==> src/rtl/i2c_target_regs.sv <==
// I2C target with an internal 8-bit register file: pointer write, burst write,
// and auto-incrementing reads. Raw SCL/SDA are oversampled on i_clk; SDA is driven open-drain.
module i2c_target_regs #(
  parameter logic [6:0] DEVICE_ADDR = 7'h11,
  parameter int         NUM_REGS    = 16
) (
  input  logic       i_clk,
  input  logic       i_rst_n,
  input  logic       i_scl,
  input  logic       i_sda,
  output logic       o_sda_oe,
  output logic       o_busy,
  output logic       o_wr_strobe,
  output logic [7:0] o_wr_addr,
  output logic [7:0] o_wr_data
);

  localparam int IW = (NUM_REGS > 1) ? $clog2(NUM_REGS) : 1;

  typedef enum logic [3:0] {
    S_IDLE, S_ADDR, S_ADDR_ACK, S_PTR, S_PTR_ACK,
    S_WDATA, S_WDATA_ACK, S_RDATA, S_RDATA_ACK, S_IGNORE
  } state_e;

  logic [2:0] scl_q, sda_q;  // [0],[1] synchronizer, [2] edge-detect history
  state_e     state_q, state_d;
  logic [2:0] cnt_q, cnt_d;
  logic [7:0] shift_q, shift_d;
  logic [7:0] ptr_q, ptr_d;
  logic       ptr_loaded_q, ptr_loaded_d;
  logic       rw_q, rw_d;
  logic       ack_drv_q, ack_drv_d;
  logic       oe_q, oe_d;
  logic       busy_q, busy_d;
  logic       strobe_q, strobe_d;
  logic [7:0] wr_addr_q, wr_addr_d;
  logic [7:0] wr_data_q, wr_data_d;
  logic [7:0] regs_q [NUM_REGS];
  logic [7:0] regs_d [NUM_REGS];

  logic       scl_rise, scl_fall, start_evt, stop_evt;
  logic       in_range;
  logic [7:0] byte_in, rd_byte;

  // Bus idles high, so the synchronizers reset to 1 to avoid a phantom edge.
  // NOTE: sequential state uses non-blocking assignments so every flop samples pre-edge values.
  always_ff @(posedge i_clk or negedge i_rst_n) begin
    if (!i_rst_n) begin
      scl_q <= 3'b111;
      sda_q <= 3'b111;
    end else begin
      scl_q <= {scl_q[1:0], i_scl};
      sda_q <= {sda_q[1:0], i_sda};
    end
  end

  assign scl_rise  =  scl_q[1] & ~scl_q[2];
  assign scl_fall  = ~scl_q[1] &  scl_q[2];
  assign start_evt =  scl_q[1] &  scl_q[2] & ~sda_q[1] &  sda_q[2];
  assign stop_evt  =  scl_q[1] &  scl_q[2] &  sda_q[1] & ~sda_q[2];

  assign byte_in  = {shift_q[6:0], sda_q[1]};
  assign in_range = ({1'b0, ptr_q} < 9'(NUM_REGS));
  assign rd_byte  = in_range ? regs_q[ptr_q[IW-1:0]] : 8'hFF;

  // NOTE: every variable gets a default before the case so no latch is inferred.
  always_comb begin
    state_d      = state_q;
    cnt_d        = cnt_q;
    shift_d      = shift_q;
    ptr_d        = ptr_q;
    ptr_loaded_d = ptr_loaded_q;
    rw_d         = rw_q;
    ack_drv_d    = ack_drv_q;
    oe_d         = oe_q;
    busy_d       = busy_q;
    strobe_d     = 1'b0;
    wr_addr_d    = wr_addr_q;
    wr_data_d    = wr_data_q;
    regs_d       = regs_q;

    if (start_evt || stop_evt) begin
      state_d      = start_evt ? S_ADDR : S_IDLE;
      cnt_d        = 3'd0;
      oe_d         = 1'b0;
      busy_d       = 1'b0;
      ptr_loaded_d = 1'b0;
      ack_drv_d    = 1'b0;
    end else begin
      case (state_q)
        S_ADDR, S_PTR, S_WDATA: begin
          if (scl_rise) begin
            shift_d = byte_in;
            cnt_d   = cnt_q + 3'd1;
            if (cnt_q == 3'd7) begin
              ack_drv_d = 1'b0;
              if (state_q == S_ADDR) begin
                if (byte_in[7:1] == DEVICE_ADDR) begin
                  rw_d    = byte_in[0];
                  busy_d  = 1'b1;
                  state_d = S_ADDR_ACK;
                end else begin
                  state_d = S_IGNORE;
                end
              end else if (state_q == S_PTR) begin
                ptr_d        = byte_in;
                ptr_loaded_d = 1'b1;
                state_d      = S_PTR_ACK;
              end else begin
                if (in_range) begin
                  regs_d[ptr_q[IW-1:0]] = byte_in;
                  strobe_d  = 1'b1;
                  wr_addr_d = ptr_q;
                  wr_data_d = byte_in;
                end
                ptr_d   = ptr_q + 8'd1;
                state_d = S_WDATA_ACK;
              end
            end
          end
        end
        // First fall after the byte starts the ACK, the second ends it.
        S_ADDR_ACK, S_PTR_ACK, S_WDATA_ACK: begin
          if (scl_fall) begin
            if (!ack_drv_q) begin
              oe_d      = 1'b1;
              ack_drv_d = 1'b1;
            end else begin
              ack_drv_d = 1'b0;
              cnt_d     = 3'd0;
              if (rw_q) begin
                shift_d = rd_byte;
                oe_d    = ~rd_byte[7];
                state_d = S_RDATA;
              end else begin
                oe_d    = 1'b0;
                state_d = ptr_loaded_q ? S_WDATA : S_PTR;
              end
            end
          end
        end
        S_RDATA: begin
          if (scl_fall) begin
            cnt_d = cnt_q + 3'd1;
            if (cnt_q == 3'd7) begin
              oe_d      = 1'b0;
              ack_drv_d = 1'b0;
              state_d   = S_RDATA_ACK;
            end else begin
              shift_d = {shift_q[6:0], 1'b0};
              oe_d    = ~shift_q[6];
            end
          end
        end
        // ack_drv_q doubles as "master ACKed, reload on the next fall".
        S_RDATA_ACK: begin
          if (scl_rise) begin
            if (sda_q[1]) begin
              state_d = S_IGNORE;
            end else begin
              ptr_d     = ptr_q + 8'd1;
              ack_drv_d = 1'b1;
            end
          end else if (scl_fall && ack_drv_q) begin
            ack_drv_d = 1'b0;
            cnt_d     = 3'd0;
            shift_d   = rd_byte;
            oe_d      = ~rd_byte[7];
            state_d   = S_RDATA;
          end
        end
        default: ;
      endcase
    end
  end

  always_ff @(posedge i_clk or negedge i_rst_n) begin
    if (!i_rst_n) begin
      state_q      <= S_IDLE;
      cnt_q        <= 3'd0;
      shift_q      <= 8'd0;
      ptr_q        <= 8'd0;
      ptr_loaded_q <= 1'b0;
      rw_q         <= 1'b0;
      ack_drv_q    <= 1'b0;
      oe_q         <= 1'b0;
      busy_q       <= 1'b0;
      strobe_q     <= 1'b0;
      wr_addr_q    <= 8'd0;
      wr_data_q    <= 8'd0;
    end else begin
      state_q      <= state_d;
      cnt_q        <= cnt_d;
      shift_q      <= shift_d;
      ptr_q        <= ptr_d;
      ptr_loaded_q <= ptr_loaded_d;
      rw_q         <= rw_d;
      ack_drv_q    <= ack_drv_d;
      oe_q         <= oe_d;
      busy_q       <= busy_d;
      strobe_q     <= strobe_d;
      wr_addr_q    <= wr_addr_d;
      wr_data_q    <= wr_data_d;
    end
  end

  // NOTE: the register file is reset because software expects all-zero contents after reset.
  always_ff @(posedge i_clk or negedge i_rst_n) begin
    if (!i_rst_n) begin
      for (int i = 0; i < NUM_REGS; i++) regs_q[i] <= 8'd0;
    end else begin
      regs_q <= regs_d;
    end
  end

  assign o_sda_oe    = oe_q;
  assign o_busy      = busy_q;
  assign o_wr_strobe = strobe_q;
  assign o_wr_addr   = wr_addr_q;
  assign o_wr_data   = wr_data_q;

endmodule
==> config.mk <==
export PLATFORM = asap7
export DESIGN_NAME = i2c_target_regs
export DESIGN_NICKNAME = d
export VERILOG_FILES = /design/src/rtl/i2c_target_regs.sv
export SDC_FILE = /design/constraint.sdc
export NUM_CORES = 1
export LEC_CHECK = 0
export BUFFER_PORTS_ARGS = -buffer_cell BUFx2_ASAP7_75t_R
export CAP_MARGIN = 20
export CORE_ASPECT_RATIO = 0.5
export CORE_UTILIZATION = 61
export CORNER = BC
export CTS_CLUSTER_DIAMETER = 50
export CTS_CLUSTER_SIZE = 24
export DETAILED_ROUTE_END_ITERATION = 16
export PLACE_DENSITY = 0.8
export SLEW_MARGIN = 20
export SYNTH_ARGS = -nofsm -noshare
export SYNTH_HDL_FRONTEND = slang
export SYNTH_SLANG_ARGS = --single-unit
==> constraint.sdc <==
# times in ps, capacitances in fF
create_clock -name i_clk -period 260 [get_ports i_clk]
set_input_delay 13 -clock i_clk [delete_from_list [all_inputs] [get_ports i_clk]]
set_output_delay 13 -clock i_clk [all_outputs]
set_load 2 [all_outputs]
[Word level (Yosys, flattened, before mapping)]
Index checks and enable logic that the tools add are counted.
Word-level totals
  input bits: 4
  flip-flop bits (word level): 178
Cells by class
  reductions and logical operators: 25
  add/subtract/negate cells: 2
  order comparisons: 3
  equal/unequal tests: 34
  multiplexer cells: 86
  bitwise logic cells: 17
Operator list (count)
  $bwmux W128: 1
  $mux W8: 10
  $mux W7: 8
  $mux W4: 12
  $mux W1: 37
  $bmux W8 S4: 1
  $demux W8 S4: 1
  $pmux W7 S4: 1
  $mux W3: 9
  $ne A2 B2 Y1 const B: 13
  $ne A3 B3 Y1 const B: 8
  $reduce_and A7 Y1: 3
  $eq A4 B3 Y1 const B: 4
  $pmux W4 S4: 1
  $pmux W8 S2: 1
  $reduce_and A5 Y1: 3
  $reduce_bool A2 Y1: 7
  $ne A4 B4 Y1 const B: 3
  $pmux W3 S4: 1
  $reduce_and A6 Y1: 2
  $reduce_and A10 Y1: 1
  $not A1 Y1: 9
  $reduce_and A9 Y1: 1
  $add A8 B1 Y8 const B: 1
  other kinds (19): 29

[Depth between registers and ports, before layout]
Gate-level depths: netlist of run 1.
  word-level depth: 11
  gate-level depth with buffers: 10
  depth with buffers taken out: 7

[Least setup slack after synthesis of run 1]
OpenSTA, ideal clock, no wires.
  path type: register to register
  start: register scl_q[1]
  end: register regs_q[29] (netlist bit)
  clock period less this slack: 243.3 ps
  path slack: 16.7 ps
  required time: 245.3 ps
  data arrival time: 228.5 ps
  cell stages (with the launch flop): 10
  buffers on the path: 2
  cell sequence: DFFASRHQNx1 INVx3 NAND2x2 OR4x1 OR2x2 BUFx6f OR4x2 BUFx6f NAND2x1 OA21x2
On the way
  word-level cells in the longest chain between the ends: 6
Ends and longest elaborated chain
  start, declared: RTL line 25  | logic [2:0] scl_q, sda_q;
  start signal, assigned: RTL line 52  | scl_q <= {scl_q[1:0], i_scl};
  $and A1 B1 Y1: RTL line 59, 60
  $and A1 B1 Y1, on equally long branches (2 in a row): RTL line 59, 60
  $logic_or A1 B1 Y1: RTL line 82  | if (start_evt || stop_evt) begin
  $not A1 Y1 (no line)
  $reduce_and A7 Y1 (no line) (*)
  end signal, assigned: RTL line 212  | regs_q <= regs_d;
  end, declared: RTL line 38  | logic [7:0] regs_q [NUM_REGS];
Mark *: on every way between the ends. The rest lies on a longest branch, timed or not.
A chain may end at the register's enable or synchronous reset.

[Worst setup path after layout of run 1]
  start: register cnt_q[0]
  end: register regs_q[103] (netlist bit)
On the way
  word-level cells in the longest chain between the ends: 2
Ends and longest elaborated chain
  start, declared: RTL line 27  | logic [2:0] cnt_q, cnt_d;
  start signal, assigned: RTL line 193  | cnt_q <= cnt_d;
  $eq A3 B3 Y1: RTL line 95  | if (cnt_q == 3'd7) begin
  $reduce_and A7 Y1 (no line)
Every way passes these cells.

==> results.py, run 1 <==
metrics = {
    "drt": {
        "wl_um": 3180,
        "viasPerCell": 7.84,
        "ant_nets": 0,
        "dr_wl_m4_um": 526,
        "m2_length_um": 1080,
        "dr_total_vias": 10500,
        "post_drt_wl_per_cell_um": 2.37,
        "firstDrtPassIters": 4,
        "drc": 0,
        "drtIter0Drc": 388,
        "wl_m3_um": 1530,
    },
    "logic_synthesis": {
        "netlist.area_leader.share": 0.469,
        "synth_most_common_cell": "DFFASRHQNx1",
        "synth_seq_cells": 178,
        "synthTopCellsByArea": "DFFASRHQNx1 (47%), OA21x2 (9.7%), NAND2x1 (8.6%)",
        "ys_warn_count": 1,
        "yosysSeqAreaShare": 0.469,
        "syn_area_um2": 144,
        "synth_flop_cell": "DFFASRHQNx1",
        "netlist_instances": 1028,
        "synth_cell_types": 34,
        "async_flop_share": 1.00,
        "synth_area_leader_cell": "DFFASRHQNx1",
        "synthTopCellsByCount": "DFFASRHQNx1 (178), NAND2x1 (142), OA21x2 (137)",
        "syn_avg_cell_area_um2": 0.140,
    },
    "die": {
        "dieArea_um2": 305,
        "rows": 39,
        "coreArea_um2": 228,
        "initial_core_util": 0.631,
        "ios": 23,
        "die_h_um": 12.9,
        "die_x_um": 23.7,
    },
    "power_and_ir_drop": {
        "peakVddDrop_mv": 18.3,
        "swShare": 0.379,
        "power.total_mw": 3.17,
        "combPwrFrac": 0.385,
        "p_leak_nw": 93.1,
        "p_per_area_nw_per_um2": 19400,
        "power_frac_clock": 0.356,
        "p_switching_mw": 1.20,
        "power.internal_mw": 1.97,
        "p_seq_frac": 0.259,
    },
    "cts": {
        "tritoncts": "built",
        "htree_levels": 4,
        "clockBufferDepth": 2,
        "cts_root_buf": "BUFx8",
        "insertion_delay_ps": 61,
        "numCtsBuffers": 17,
        "clkTransAtPathRegs_ps": 11,
        "numClockSinks": 178,
    },
    "global_route": {
        "grt_max_degree": 50,
        "grt_usage": 0.129,
        "grt_pass1_vias": 9030,
        "grt_pass1_wl_um": 4910,
        "overflow": 0,
    },
    "place": {
        "place_congestion": 0.612,
        "hpwl_um": 2130,
        "io_buffers": 22,
        "placedCellCount": 1289,
    },
    "sta": {
        "hold_slack_ps": 11.7,
        "relSlewSlack": 0.487,
        "fin_crit_ps": 257,
        "clock_skew_ps": 5.44,
        "worst_slew_pin_slew_ps": 164,
        "finalSetupTns_ps": 0,
        "slew_violations": 0,
        "setup_violations": 0,
        "hold_violations": 0,
        "period_share": 0.987,
        "max_freq_mhz": 3900,
    },
    "critical_path": {
        "worstPathArrival_ps": 300,
        "crit_chain": "OR3x1 > INVx1 > AND2x2 > AND5x2 > BUFx3 > AND4x1 > OR2x2 > OA21x2",
        "worst-path-buf-inv": 2,
        "crit_path_top_delay_cell": "DFFASRHQNx1",
        "end_kind": "flop",
        "startpoint_type": "flop",
        "slowest_delay_ps": 49,
        "path_delay_family": "simple AND/OR/NAND/NOR gates",
        "critPathMaxFanout": 7,
        "crit_required_ps": 304,
        "critPathKind": "reg -> reg",
    },
    "worst_hold_path": {
        "holdCritPathClass": "in -> async",
    },
    "job": {
        "maxCapViolCount": 0,
    },
    "finish": {
        "nets": 1254,
        "finalCoreUtilization": 0.718,
        "syn2layout_area_growth_pct": 13.7,
        "drive_gt1_frac": 0.359,
        "fin_cells": 1339,
        "antennaDiodeCount": 0,
    },
    "outcome": {
        "status": "finished clean",
    },
}
-- timing repair --
item                       in CTS  in global routing
hold endpoints to repair       57                  0
setup buffers                   0                  4
gates resized for setup         0                  5
hold buffers                   16                  0
setup endpoints to repair       0                 40
-- cell usage in the layout (no fill, tap or decap), drive strengths merged, types with 12 or more instances in the layout --
master	netlist	layout
TIEHI	1	178
NAND2	143	143
AND2	65	65
DFFASRHQN	178	178
OR2	41	41
OR4	13	13
NOR2	13	13
INV	112	115
OA21	137	137
AOI21	30	30
AND4	12	12
OR3	33	33
BUF	73	126
AO21	48	48
AND3	22	22
OA211	69	69
-- logic make-up after synthesis --
kind of cell              count (synthesis)  synth area share
buffers and inverters                   185            0.0758
DFF                                     178             0.469
and+or+nand+nor                         349             0.220
other                                     1          0.000304
xor gates and xnor gates                  1           0.00111
AOI/OAI and AO/OA                       314             0.234
-- final cells by class --
type / count / area, µm²
multi-input cells: 664 / 65.6
well taps: 78 / 2.27
flip-flops and latches: 178 / 67.5
inverters: 112 / 4.94
tie cells: 178 / 7.79
fillers: 1127 / 64.3
clock buffers: 27 / 6.62
repair buffers: 99 / 8.72
clock inverters: 3 / 0.233
-- layer usage --
layer | vias to the layer above | share of wire | track usage
M2 | 5824 | 0.34 | 0.323
M3 | 897 | 0.48 | 0.251
M6 | 0 | 0 | 0
M5 | 0 | 0.012 | 0.0200
M4 | 62 | 0.17 | 0.0422
M7 | - | 0 | 0
M1 | 3711 | - | -
-- flip-flops by register name (all words and copies together) (netlist names), 3 cells and up --
| register | flops |
|---|---|
| regs_q | 128 |
| o_wr_addr | 8 |
| o_wr_data | 8 |
| ptr_q | 8 |
| shift_q | 7 |
| state_q | 4 |
| cnt_q | 3 |
| scl_q | 3 |
| sda_q | 3 |
-- path summary, 6_finish.rpt --
check                               to  depth (start not counted)  slack [ps]     start
min reg2reg                   scl_q[1]                          1          31  scl_q[0]
max                        regs_q[103]                          8           3  cnt_q[0]
min                          regs_q[9]                          5          12   i_rst_n
max in group asynchronous   state_q[3]                          6         159   i_rst_n
max reg2reg                regs_q[103]                          8           3  cnt_q[0]
min in group i_clk            sda_q[0]                          6          14     i_sda
-- through the flow --
stage          instance area (µm²)  setup slack, ps
3_5_place_dp                   155             5.72
2_1_floorplan                  152             16.7
5_1_grt                        164           -0.414
3_3_place_gp                   155             8.06
4_1_cts                        163             1.72
6_report                       164             3.43
-- worst register-to-register path: cells and delay by family, from the launching register on --
| family | cells | stage delay (ps) |
|---|---|---|
| AO/OA/AOI/OAI | 1 | 15 |
| flip-flops | 1 | 49 |
| AND/OR/NAND/NOR | 5 | 139 |
| buffers and inverters | 2 | 37 |
-- power by group through the flow --
| stage | clock network [mW] | registers [mW] | logic, mW |
|---|---|---|---|
| final | 1.13 | 0.822 | 1.22 |
| after global routing | 1.17 | 0.825 | 1.26 |
| after CTS | 1.13 | 0.821 | 1.20 |
| after detailed placement | 0 | 0.833 | 1.19 |
| after global placement | 0 | 0.832 | 1.19 |
| after floorplan | 0 | 0.816 | 1.01 |
(Power assumes the default switching activity.)
==> run 2: changes to the inputs <==
--- a/config.mk
+++ b/config.mk
@@ -10,6 +10,7 @@
 export CORE_ASPECT_RATIO = 0.5
 export CORE_UTILIZATION = 61
 export CORNER = BC
+export CTS_BUF_LIST = BUFx8_ASAP7_75t_R
 export CTS_CLUSTER_DIAMETER = 50
 export CTS_CLUSTER_SIZE = 24
 export DETAILED_ROUTE_END_ITERATION = 16
==> constraint.sdc (replaced) <==
# times in ps, capacitances in fF
create_clock -name i_clk -period 260 [get_ports i_clk]
set_input_delay 13 -clock i_clk [delete_from_list [all_inputs] [get_ports i_clk]]
set_output_delay 13 -clock i_clk [all_outputs]
set_load 1 [all_outputs]
==> run 2 against run 1 <==
Net effect:
- critical path depth decreased by 1
- core utilization decreased by 1.5 points
- global-route usage decreased by 0.34 points
- clock skew decreased by 1.1 ps
- sequential share of layout area increased by 0.86 points
- highest routed layer is now M6
- count of clock-buffer cells in the layout decreased by 9
- non-clock buffer count decreased by 4
- wire length decreased by 2.3%
- critical path type unchanged
- largest cell class unchanged
==> results.py, run 2 (synthesized netlist as in run 1, its figures left out) <==
metrics = {
    "outcome": {
        "status": "finished clean",
    },
    "critical_path": {
        "worstPathArrival_ps": 289,
        "worst-path-buf-inv": 1,
        "slowest_delay_ps": 58,
        "critPathKind": "reg -> reg",
        "crit_required_ps": 293,
        "critPathMaxFanout": 15,
        "crit_chain": "INVx1 > OR3x1 > NAND2x1 > OR2x2 > OR4x2 > AND2x2 > AOI21x1",
        "crit_path_top_delay_cell": "DFFASRHQNx1",
        "path_delay_family": "simple AND/OR/NAND/NOR gates",
        "end_kind": "flop",
        "startpoint_type": "flop",
    },
    "drt": {
        "dr_wl_m4_um": 498,
        "ant_nets": 0,
        "dr_total_vias": 10400,
        "drc": 0,
        "m2_length_um": 1060,
        "post_drt_wl_per_cell_um": 2.33,
        "viasPerCell": 7.79,
        "firstDrtPassIters": 4,
        "wl_um": 3110,
        "wl_m3_um": 1490,
        "drtIter0Drc": 395,
    },
    "worst_hold_path": {
        "holdCritPathClass": "in -> async",
    },
    "job": {
        "maxCapViolCount": 0,
    },
    "cts": {
        "cts_root_buf": "BUFx8",
        "numCtsBuffers": 17,
        "numClockSinks": 178,
        "clockBufferDepth": 2,
        "htree_levels": 4,
        "clkTransAtPathRegs_ps": 14,
        "tritoncts": "built",
        "insertion_delay_ps": 50,
    },
    "die": {
        "die_x_um": 23.7,
        "die_h_um": 12.9,
        "coreArea_um2": 228,
        "ios": 23,
        "initial_core_util": 0.631,
        "rows": 39,
        "dieArea_um2": 305,
    },
    "finish": {
        "final_cell_mix": "DFFASRHQNx1 (178), TIEHIx1 (178), NAND2x1 (142), OA21x2 (137), INVx1 (116)",
        "syn2layout_area_growth_pct": 11.4,
        "regMostFlops": "regs_q",
        "antennaDiodeCount": 0,
        "drive_gt1_frac": 0.352,
        "fin_cells": 1335,
        "largest_reg_flops": 128,
        "nets": 1250,
    },
    "sta": {
        "setup_ws_ps": 4.51,
        "worst_slew_pin_slew_ps": 145,
        "max_freq_mhz": 3910,
        "fin_crit_ps": 255,
        "hold_violations": 0,
        "relSlewSlack": 0.546,
        "finalSetupTns_ps": 0,
        "slew_violations": 0,
        "period_share": 0.983,
        "setup_violations": 0,
        "clock_skew_ps": 4.35,
    },
    "place": {
        "place_congestion": 0.612,
        "io_buffers": 22,
        "place_ws_ps": 5.72,
        "hpwl_um": 2130,
        "placedCellCount": 1289,
    },
    "power_and_ir_drop": {
        "peakVddDrop_mv": 11.9,
        "p_per_area_nw_per_um2": 17000,
        "p_leak_nw": 89.3,
    },
    "global_route": {
        "grt_usage": 0.126,
        "grt_max_degree": 57,
        "overflow": 0,
        "grt_pass1_wl_um": 4830,
        "grt_pass1_vias": 8961,
    },
}
-- run 2: final timing paths --
path | to | startpoint | slack, ps | cells past startpoint
setup reg to reg | regs_q[27] | state_q[2] | 5 | 7
hold reg to reg | scl_q[1] | scl_q[0] | 31 | 1
min in group i_clk | scl_q[0] | i_scl | 11 | 5
hold / removal | regs_q[120] | i_rst_n | 3 | 3
max in group asynchronous | regs_q[97] | i_rst_n | 172 | 4
setup / recovery | regs_q[27] | state_q[2] | 5 | 7
-- run 2: report_power, final --
part / switching [mW] / internal, mW / total, mW
registers: 0.0801 / 0.739 / 0.819
clock network: 0.357 / 0.327 / 0.684
logic: 0.700 / 0.518 / 1.22
total: 1.14 / 1.58 / 2.72
-- run 2: what timing repair did --
| item | 4_1_cts | 5_1_grt |
|---|---|---|
| gates resized for setup | 0 | 3 |
| hold endpoints to repair | 51 | 0 |
| hold buffers | 11 | 0 |
| setup buffers | 0 | 5 |
| setup endpoints to repair | 0 | 18 |
-- run 2: cell type report --
cell class | count | area, µm²
tie | 178 | 7.79
sequential | 178 | 67.5
multi-input combinational | 664 | 65.6
clock buffer | 18 | 3.15
timing repair buffer | 95 | 8.44
clock inverter | 12 | 0.671
inverter | 112 | 4.94
tap | 78 | 2.27
fill | 1168 | 67.7
-- run 2: metrics by stage --
step	instance area (µm²)	hold WS [ps]	utilization	power [mW]
6_report	160	2.63	0.703	2.72
5_1_grt	160	4.12	0.703	2.80
4_1_cts	160	5.43	0.701	2.70
3_5_place_dp	155	14.2	0.680	2.02
3_3_place_gp	155	14.1	0.680	2.01
2_1_floorplan	152	-12.8	-	1.82
-- run 2: per-layer routing --
layer  GRT usage  share of wire
M7             0              0
M6             0         0.0013
M5        0.0208          0.014
M4        0.0319           0.16
M3         0.245           0.48
M2         0.321           0.34
-- run 2: tightest hold or removal path: cells and delay by family --
kind | cells | cell delay (ps)
buffers and inverters | 3 | 60
==> run 3: changes to the inputs <==
--- a/config.mk
+++ b/config.mk
@@ -7,14 +7,16 @@
 export LEC_CHECK = 0
 export BUFFER_PORTS_ARGS = -buffer_cell BUFx2_ASAP7_75t_R
 export CAP_MARGIN = 20
+export CELL_PAD_IN_SITES_DETAIL_PLACEMENT = 0
+export CELL_PAD_IN_SITES_GLOBAL_PLACEMENT = 1
 export CORE_ASPECT_RATIO = 0.5
-export CORE_UTILIZATION = 61
+export CORE_UTILIZATION = 53
 export CORNER = BC
 export CTS_BUF_LIST = BUFx8_ASAP7_75t_R
 export CTS_CLUSTER_DIAMETER = 50
 export CTS_CLUSTER_SIZE = 24
 export DETAILED_ROUTE_END_ITERATION = 16
-export PLACE_DENSITY = 0.8
+export PLACE_DENSITY_LB_ADDON = 0.1
 export SLEW_MARGIN = 20
 export SYNTH_ARGS = -nofsm -noshare
 export SYNTH_HDL_FRONTEND = slang
==> run 3 against run 2 <==
Net effect:
- via count barely moved
- flip-flop and latch count stayed put
- total power is 1.6% higher
- combinational power about the same
- final cell count grew 0.45%
- hold slack improved by 5.3 ps
- sequential share of layout area decreased by 0.13 points
- critical path depth increased by 1
- largest power group unchanged
- critical endpoint is now regs_q[96]
- count of clock-buffer cells in the layout is 2 higher
- final area increased by 0.30%
- setup slack lost 0.76 ps
==> results.py, run 3 (synthesized netlist as in run 1, its figures left out) <==
metrics = {
    "outcome": {
        "status": "finished clean",
    },
    "cts": {
        "clkTransAtPathRegs_ps": 13,
        "numClockSinks": 178,
        "htree_levels": 4,
        "numCtsBuffers": 17,
        "insertion_delay_ps": 50,
        "clockBufferDepth": 2,
        "tritoncts": "built",
        "cts_root_buf": "BUFx8",
    },
    "critical_path": {
        "crit_path_top_delay_cell": "DFFASRHQNx1",
        "path_depth": 8,
        "slowest_delay_ps": 51,
        "ff2ff_path_depth": 8,
        "critPathKind": "reg -> reg",
        "crit_chain": "OR3x1 > INVx1 > AND2x2 > AND5x2 > BUFx3 > AND4x1 > OR2x2 > OA21x2",
        "worstPathArrival_ps": 292,
        "worst-path-buf-inv": 2,
        "path_delay_family": "simple AND/OR/NAND/NOR gates",
        "critPathMaxFanout": 6,
        "end_kind": "flop",
        "crit_required_ps": 295,
        "startpoint_type": "flop",
    },
    "place": {
        "placed_area_um2": 156,
        "io_buffers": 22,
        "place_congestion": 0.602,
        "hpwl_um": 2220,
    },
    "global_route": {
        "grt_max_degree": 50,
        "grt_pass1_vias": 9097,
        "grt_usage": 0.118,
        "grt_pass1_wl_um": 5030,
        "overflow": 0,
    },
    "finish": {
        "finalCoreUtilization": 0.609,
        "nets": 1251,
        "final_cell_mix": "DFFASRHQNx1 (178), TIEHIx1 (178), NAND2x1 (142), OA21x2 (137), INVx1 (112)",
        "antennaDiodeCount": 0,
        "stdcell_area_um2": 161,
        "drive_gt1_frac": 0.353,
        "nFillCells": 1464,
        "syn2layout_area_growth_pct": 11.7,
        "regMostFlops": "regs_q",
        "largest_reg_flops": 128,
    },
    "die": {
        "die_h_um": 13.7,
        "dieArea_um2": 346,
        "ios": 23,
        "rows": 42,
        "die_x_um": 25.3,
        "initial_core_util": 0.545,
        "coreArea_um2": 264,
    },
    "drt": {
        "wl_um": 3280,
        "ant_nets": 0,
        "wl_m3_um": 1520,
        "viasPerCell": 7.75,
        "drc": 0,
        "dr_wl_m4_um": 445,
        "post_drt_wl_per_cell_um": 2.44,
        "drtIter0Drc": 315,
        "dr_total_vias": 10400,
        "m2_length_um": 1270,
        "firstDrtPassIters": 4,
    },
    "sta": {
        "max_freq_mhz": 3900,
        "setup_violations": 0,
        "worst_slew_pin_slew_ps": 130,
        "clock_skew_ps": 3.61,
        "slew_violations": 0,
        "finalSetupTns_ps": 0,
        "relSlewSlack": 0.594,
        "period_share": 0.986,
        "hold_violations": 0,
        "fin_crit_ps": 256,
    },
    "power_and_ir_drop": {
        "peakVddDrop_mv": 7.07,
        "p_per_area_nw_per_um2": 17200,
        "p_leak_nw": 89.6,
        "power.total_mw": 2.76,
    },
    "job": {
        "maxCapViolCount": 0,
    },
    "worst_hold_path": {
        "holdCritPathClass": "in -> async",
    },
}
==> run 3: cell count changes in the layout (fill, tap and decap cells not counted), moves of 2 or more <==
cell    delta
INVx1      -4
INVx2      +2
BUFx8      +2
BUFx6f     -2
==> run 3: area by class of cell <==
| type | count | area [µm²] | share of cell area |
|---|---|---|---|
| clock buffers | 20 | 3.50 | 0.0218 |
| clock inverters | 9 | 0.525 | 0.00326 |
| well taps | 84 | 2.45 | 0.0152 |
| tie cells | 178 | 7.79 | 0.0484 |
| inverters | 112 | 4.96 | 0.0308 |
| multi-input cells | 665 | 65.8 | 0.409 |
| repair buffers | 95 | 8.34 | 0.0519 |
| flip-flops and latches | 178 | 67.5 | 0.420 |
==> run 3: path summary, 6_finish.rpt <==
| path | startpoint | endpoint | slack, ps |
|---|---|---|---|
| setup / recovery | cnt_q[0] | regs_q[96] | 4 |
| hold / removal | i_rst_n | o_sda_oe | 8 |
| setup reg to reg | cnt_q[0] | regs_q[96] | 4 |
| hold reg to reg | sda_q[0] | sda_q[1] | 31 |
| max in group asynchronous | i_rst_n | regs_q[61] | 180 |
| min in group i_clk | i_sda | sda_q[0] | 10 |
==> run 3: report_power, final <==
part / internal [mW] / leakage [nW] / total [mW] / switching [mW]
logic: 0.517 / 68.2 / 1.24 / 0.720
clock network: 0.358 / 3.34 / 0.713 / 0.355
registers: 0.739 / 18.0 / 0.815 / 0.0755
total: 1.61 / 89.6 / 2.76 / 1.15
==> run 3: per-stage QoR <==
stage | cells | setup WS [ps] | hold slack [ps]
final | 1341 | 3.75 | 7.94
after global routing | 1341 | -0.318 | 7.72
after CTS | 1339 | 4.18 | 6.32
after detailed placement | 1298 | 3.21 | 14.3
after global placement | 1298 | 5.08 | 14.2
after floorplan | 1205 | 16.7 | -12.8
==> run 3: worst register-to-register path: stages (launching register included) <==
cell,delay (ps)
DFFASRHQNx1,51
OR3x1,32
INVx1,12
AND2x2,20
AND5x2,34
BUFx3,24
AND4x1,34
OR2x2,21
OA21x2,15
==> run 3: routing by layer <==
metal  GRT usage  up-vias  part of all wire
M4        0.0352       57              0.14
M7             0        -                 0
M5        0.0208        0             0.014
M1             -     3708                 -
M6             0        0                 0
M2         0.300     5913              0.39
M3         0.224      720              0.46
==> run 3: repair_timing <==
action                                  4_1_cts  5_1_grt
setup buffers                                 0        1
cloned                                        0        1
hold buffers                                 12        0
endpoints found under the setup margin        3       25
resized for setup                             1        4
endpoints found under the hold margin        40        0
pin swaps                                     1        2
